$ cat config.mk
export PLATFORM = asap7
export DESIGN_NAME = register_file
export DESIGN_NICKNAME = d
export VERILOG_FILES = /design/src/rtl/register_file.sv
export SDC_FILE = /design/constraint.sdc
export NUM_CORES = 2
export LEC_CHECK = 0
export BUFFER_PORTS_ARGS = -buffer_cell BUFx4_ASAP7_75t_R
export CAP_MARGIN = 20
export CORE_MARGIN = 1
export CORE_UTILIZATION = 57
export CORNER = WC
export DETAILED_ROUTE_END_ITERATION = 8
export PLACE_DENSITY_LB_ADDON = 0.05
export SLEW_MARGIN = 20
export SYNTH_ARGS = -nofsm -noshare
export SYNTH_HDL_FRONTEND = slang
export SYNTH_SLANG_ARGS = --single-unit
$ cat constraint.sdc
# times in ps, capacitances in fF
create_clock -name clock -period 430 [get_ports clock]
set_input_delay 64.5 -clock clock [delete_from_list [all_inputs] [get_ports clock]]
set_output_delay 64.5 -clock clock [all_outputs]
set_load 0.5 [all_outputs]
$ cat src/rtl/register_file.sv
// RV32I integer register file: 32 x 32-bit, x0 hardwired to zero; two combinational reads, one write.
// Reads are combinational (0 cycles), writes land on the rising edge; no backpressure, no internal bypass.
module register_file #(
  parameter int DATA_WIDTH = 32,
  parameter int ADDR_WIDTH = 5
) (
  input  logic                  clock,
  input  logic                  reset,
  input  logic                  enable,
  input  logic [ADDR_WIDTH-1:0] rdAdrs,
  input  logic [DATA_WIDTH-1:0] rdData,
  input  logic [ADDR_WIDTH-1:0] rs1Adrs,
  input  logic [ADDR_WIDTH-1:0] rs2Adrs,
  output logic [DATA_WIDTH-1:0] rs1Data,
  output logic [DATA_WIDTH-1:0] rs2Data
);

  localparam int DEPTH = 2 ** ADDR_WIDTH;

  // Entry 0 is never written; reads of x0 are forced to zero below.
  logic [DATA_WIDTH-1:0] regs [0:DEPTH-1];

  always_ff @(posedge clock) begin
    if (reset) begin
      for (int i = 1; i < DEPTH; i++) begin
        regs[i] <= '0;
      end
    end else if (enable && (rdAdrs != '0)) begin
      regs[rdAdrs] <= rdData;
    end
  end

  always_comb begin
    rs1Data = '0;
    rs2Data = '0;
    if (rs1Adrs != '0) rs1Data = regs[rs1Adrs];
    if (rs2Adrs != '0) rs2Data = regs[rs2Adrs];
  end

endmodule

==> flow_results.org <==
** Floorplan
- Number of core rows :: approximately 150
- The floorplan step defined a die boundary enclosing 1730 sq um.
- After floorplanning, the core was sized to cover about 1600 sq um.
- The initial utilization of the core area, before any placement, comes to 0.573.
- Width of the die :: 41.6 um
- Die Span Y :: 41.6 um
- 114 I/O pins were placed.

** STA
- Setup violations remaining at the end of the flow were counted as 64.
- Final count of hold timing violations :: 0
- In the final timing run, aggregate negative setup slack is -10344 ps.
- Setup repair after global routing could not meet its margin everywhere.
- After layout, the worst setup slack is -191 ps.
- Ratio of final minimum period to clock period :: 1.44
- At the pin with the least slew margin, the transition time is 259 ps.
- The number of pins exceeding their max-slew limit in the final report is 0.
- FMAX :: 1610 MHz
- Crit path time final :: slightly above 600 ps
- In this run the tightest slew margin relative to its limit is 0.189.
- Clock Skew :: 0 ps

** Drt
- Post-route DRC :: 0
- Once detail routing completed, the nets flagged for antenna violations numbered 0.
- Before antenna repair, the detailed router went through 4 iterations.
- Routed wire length per instance :: 3.48 um
- DRT iter0 DRCs :: 1865
- For this block, wires on M2 add up to slightly below 10000 um.
- Top layer used by detailed routing :: M6
- M4 wirelength from detailed routing :: 4540 um
- Detailed routing inserted a total of 75700 vias.
- M3 WL :: 13800 um
- Dividing the detail-routed via count by the number of cells gives 9.11.
- DRT Wirelength :: about 29000 um

** Clocking
- The number of clock buffers added by TritonCTS is 59.
- The tree is rooted in a BUFx8_ASAP7_75t_R.
- Clock latency at the later pin of the worst-skew pair :: ~160 ps
- After clock tree synthesis, the clock-pin slew on the worst setup and hold paths is 25 ps.
- The clock passes through at most 3 buffers.
- The H-tree was split into 2 levels.
- Num Clock Sinks :: 992
- TritonCTS clock tree :: done

** Setup path
- Crit path required time :: 366 ps
- R2R cell count :: 5
- Worst reg2reg endpoint :: regs[17][11]$_SDFFCE_PN0P_
- Of all nets on the critical path, the largest fanout is 2.
- The worst setup path is of the flip-flop to primary output kind.
- Critical register-to-register path startpoint :: regs[17][11]$_SDFFCE_PN0P_
- STA puts the critical path data arrival time at 557 ps.
- Setup slack of the worst register-to-register path :: 163 ps
- Worst Setup End Kind :: primary output
- Startpoint class of the critical path :: flip-flop

** Power and ir drop
- Comb power frac :: 0.184
- VDD IR-drop max :: about 3800 uV
- Total power consumption of the routed design :: 4.89 mW
- The share of total power dissipated in sequential elements is 0.454.
- Of the total power, the share spent switching nets is 0.268.
- Clock power frac :: 0.362
- Summed over all cells, the static leakage comes to 15100 nW.
- In this run the power density over the cells is a little under 5000 nW/um^2.
- The internal portion of the total power is 3.56 mW.
- Switching power :: between 1 and 1.5 mW

** Outcome
- The final reports fail on negative setup slack.
- Result of the run :: finished with violations

** Final layout
- The largest registers in the layout are regs: 992 flops.
- Layout overhead on the synthesized area :: 12.3%
- The register with the most flip-flops in the layout has 992 of them.
- The register with the most flip-flops in the final layout is regs.
- Count of non-filler cells in the finished layout :: 8311
- The final layout contains about 7900 nets.
- 0 antenna diodes ended up in the layout.
- Non-Filler Cell Area, Final :: roughly 1000 sq um
- Fraction of final layout cells sized beyond drive strength 1 :: 0.465

** Global routing
- Via count of the first global-routing pass :: 62700
- Pin count of the biggest net entering global routing :: 70
- Global route overflow :: 0
- Global-route usage over all layers :: 0.194
- Wire length of the first global-routing pass :: just over 40000 um

** Synth
- Mean Syn Cell Area :: 0.124 sq um
- Count of warnings emitted by yosys :: 2
- Most used standard cell by instance count after synthesis :: DFFHQNx1_ASAP7_75t_R
- Fraction of registers with async set/reset :: 0
- Ranked by instance count, the synthesized netlist is headed by 992 x DFFHQNx1_ASAP7_75t_R, 976 x OA21x2_ASAP7_75t_R, 915 x OAI21x1_ASAP7_75t_R.
- After technology mapping, the gate count stands at slightly above 7000.
- Syn Nets :: 7272
- The cell area that synthesis handed to floorplanning was 893 sq um.
- In the synthesized netlist the dominant register cell turns out to be DFFHQNx1_ASAP7_75t_R.
- Flip-flop and latch count after synthesis :: between 900 and 1000
- The share of synthesized area in the top cell type comes to 0.324.
- After synthesis, the cell types taking the most area are DFFHQNx1_ASAP7_75t_R 32%, OAI21x1_ASAP7_75t_R 12%, OA21x2_ASAP7_75t_R 11%.
- Cell type contributing the most total cell area after synthesis :: DFFHQNx1_ASAP7_75t_R
- Share of the yosys chip area belonging to registers :: 0.324
- Synth cell types :: 39

** Placed design
- The HPWL after detailed placement is 20400 um.
- Timing analysis after detailed placement gives a worst setup slack of -152 ps.
- Final weighted congestion of routability-driven global placement :: 0.636
- In this run, placement finished with an instance count of 8065.
- Port buffering added 113 buffers.
- Once placement finished, the instance area stood at 963 sq um.

** Worst hold path
- Hold Path Sink :: regs[31][26]$_SDFFCE_PN0P_
- Along the worst hold path, the cell count comes to 3.
- The tightest min-delay check is of the input pin to flip-flop type.
- The startpoint identified for the worst hold timing path is rdData[26].

** Flow run
- Max-cap violations in this run came to 0.
## logic make-up after synthesis
group	after synthesis	share of synthesized area
AO/OA/AOI/OAI	3365	0.429
buffers and inverters	1471	0.108
AND/OR/NAND/NOR	1394	0.139
flip-flops	992	0.324
## through the flow
stage          hold WS (ps)   util
6_report               10.5  0.644
5_1_grt               0.611  0.644
4_1_cts               0.172  0.642
3_5_place_dp           98.2  0.618
3_3_place_gp           98.0  0.618
2_1_floorplan          77.2      -
## routing by layer
| layer | vias to the layer above | global-route usage |
|---|---|---|
| M2 | 42300 | 0.466 |
| M7 | - | 0 |
| M3 | 6290 | 0.394 |
| M5 | 12 | 0.0293 |
| M1 | 26600 | - |
| M6 | 0 | 0.00169 |
| M4 | 457 | 0.0559 |
## critical path, stage by stage, from the launching register on
cell	delay [ps]
DFFHQNx1_ASAP7_75t_R	93
NAND2x2_ASAP7_75t_R	17
OA211x2_ASAP7_75t_R	57
OR3x1_ASAP7_75t_R	56
OA211x2_ASAP7_75t_R	59
OA211x2_ASAP7_75t_R	68
BUFx6f_ASAP7_75t_R	37
## worst max path at each step
stage / from / end / slack, ps / cells after the start
final: regs[7][17]$_SDFFCE_PN0P_ / rs1Data[17] / -191 / 6
after global routing: regs[7][17]$_SDFFCE_PN0P_ / rs1Data[17] / -206 / 6
after CTS: regs[5][17]$_SDFFCE_PN0P_ / rs1Data[17] / -196 / 6
after detailed placement: rs1Adrs[0] / rs1Data[24] / -152 / 9
after global placement: rs1Adrs[0] / rs1Data[24] / -149 / 9
after floorplan: rs2Adrs[0] / rs2Data[23] / -22 / 9
## area by class of cell
type	count	area (sq um)
inverter	616	27.4
sequential	992	289
clock inverter	11	1.14
clock buffer	98	24.9
tap	366	10.7
timing repair buffer	1469	142
fill	8436	555
multi-input combinational	4759	508
## placed cells by master, fill, tap and decap left out, types with 20 or more instances in the layout
master / n
OA211x2_ASAP7_75t_R: 762
AO221x1_ASAP7_75t_R: 86
BUFx2_ASAP7_75t_R: 825
OA21x2_ASAP7_75t_R: 976
BUFx5_ASAP7_75t_R: 44
AND3x1_ASAP7_75t_R: 46
NAND2x1_ASAP7_75t_R: 697
NOR2x1_ASAP7_75t_R: 78
BUFx4_ASAP7_75t_R: 43
OR2x2_ASAP7_75t_R: 33
BUFx3_ASAP7_75t_R: 185
AND2x2_ASAP7_75t_R: 200
AO31x2_ASAP7_75t_R: 23
INVx1_ASAP7_75t_R: 605
OR3x1_ASAP7_75t_R: 285
BUFx16f_ASAP7_75t_R: 57
OAI21x1_ASAP7_75t_R: 915
OA222x2_ASAP7_75t_R: 20
AO21x1_ASAP7_75t_R: 362
AOI21x1_ASAP7_75t_R: 56
OA31x2_ASAP7_75t_R: 41
BUFx6f_ASAP7_75t_R: 375
AOI211x1_ASAP7_75t_R: 27
AOI221x1_ASAP7_75t_R: 28
NAND2x2_ASAP7_75t_R: 20
DFFHQNx1_ASAP7_75t_R: 992
AO32x1_ASAP7_75t_R: 35
## power by group through the flow
| stage | sequential (mW) | clock [mW] | combinational (mW) |
|---|---|---|---|
| after floorplan | 2.30 | 0 | 0.641 |
| after global placement | 2.30 | 0 | 0.850 |
| after detailed placement | 2.30 | 0 | 0.853 |
| after CTS | 2.22 | 1.76 | 0.882 |
| after global routing | 2.22 | 1.83 | 0.921 |
| final | 2.22 | 1.77 | 0.897 |
## what timing repair did
item                                    4_1_cts  5_1_grt
hold buffers                                 34        0
endpoints found under the setup margin       64       64
gates resized for setup                     144       10
pin swaps                                   256      107
setup buffers                                76       28
endpoints found under the hold margin       988        0
(Power assumes the default switching activity.)
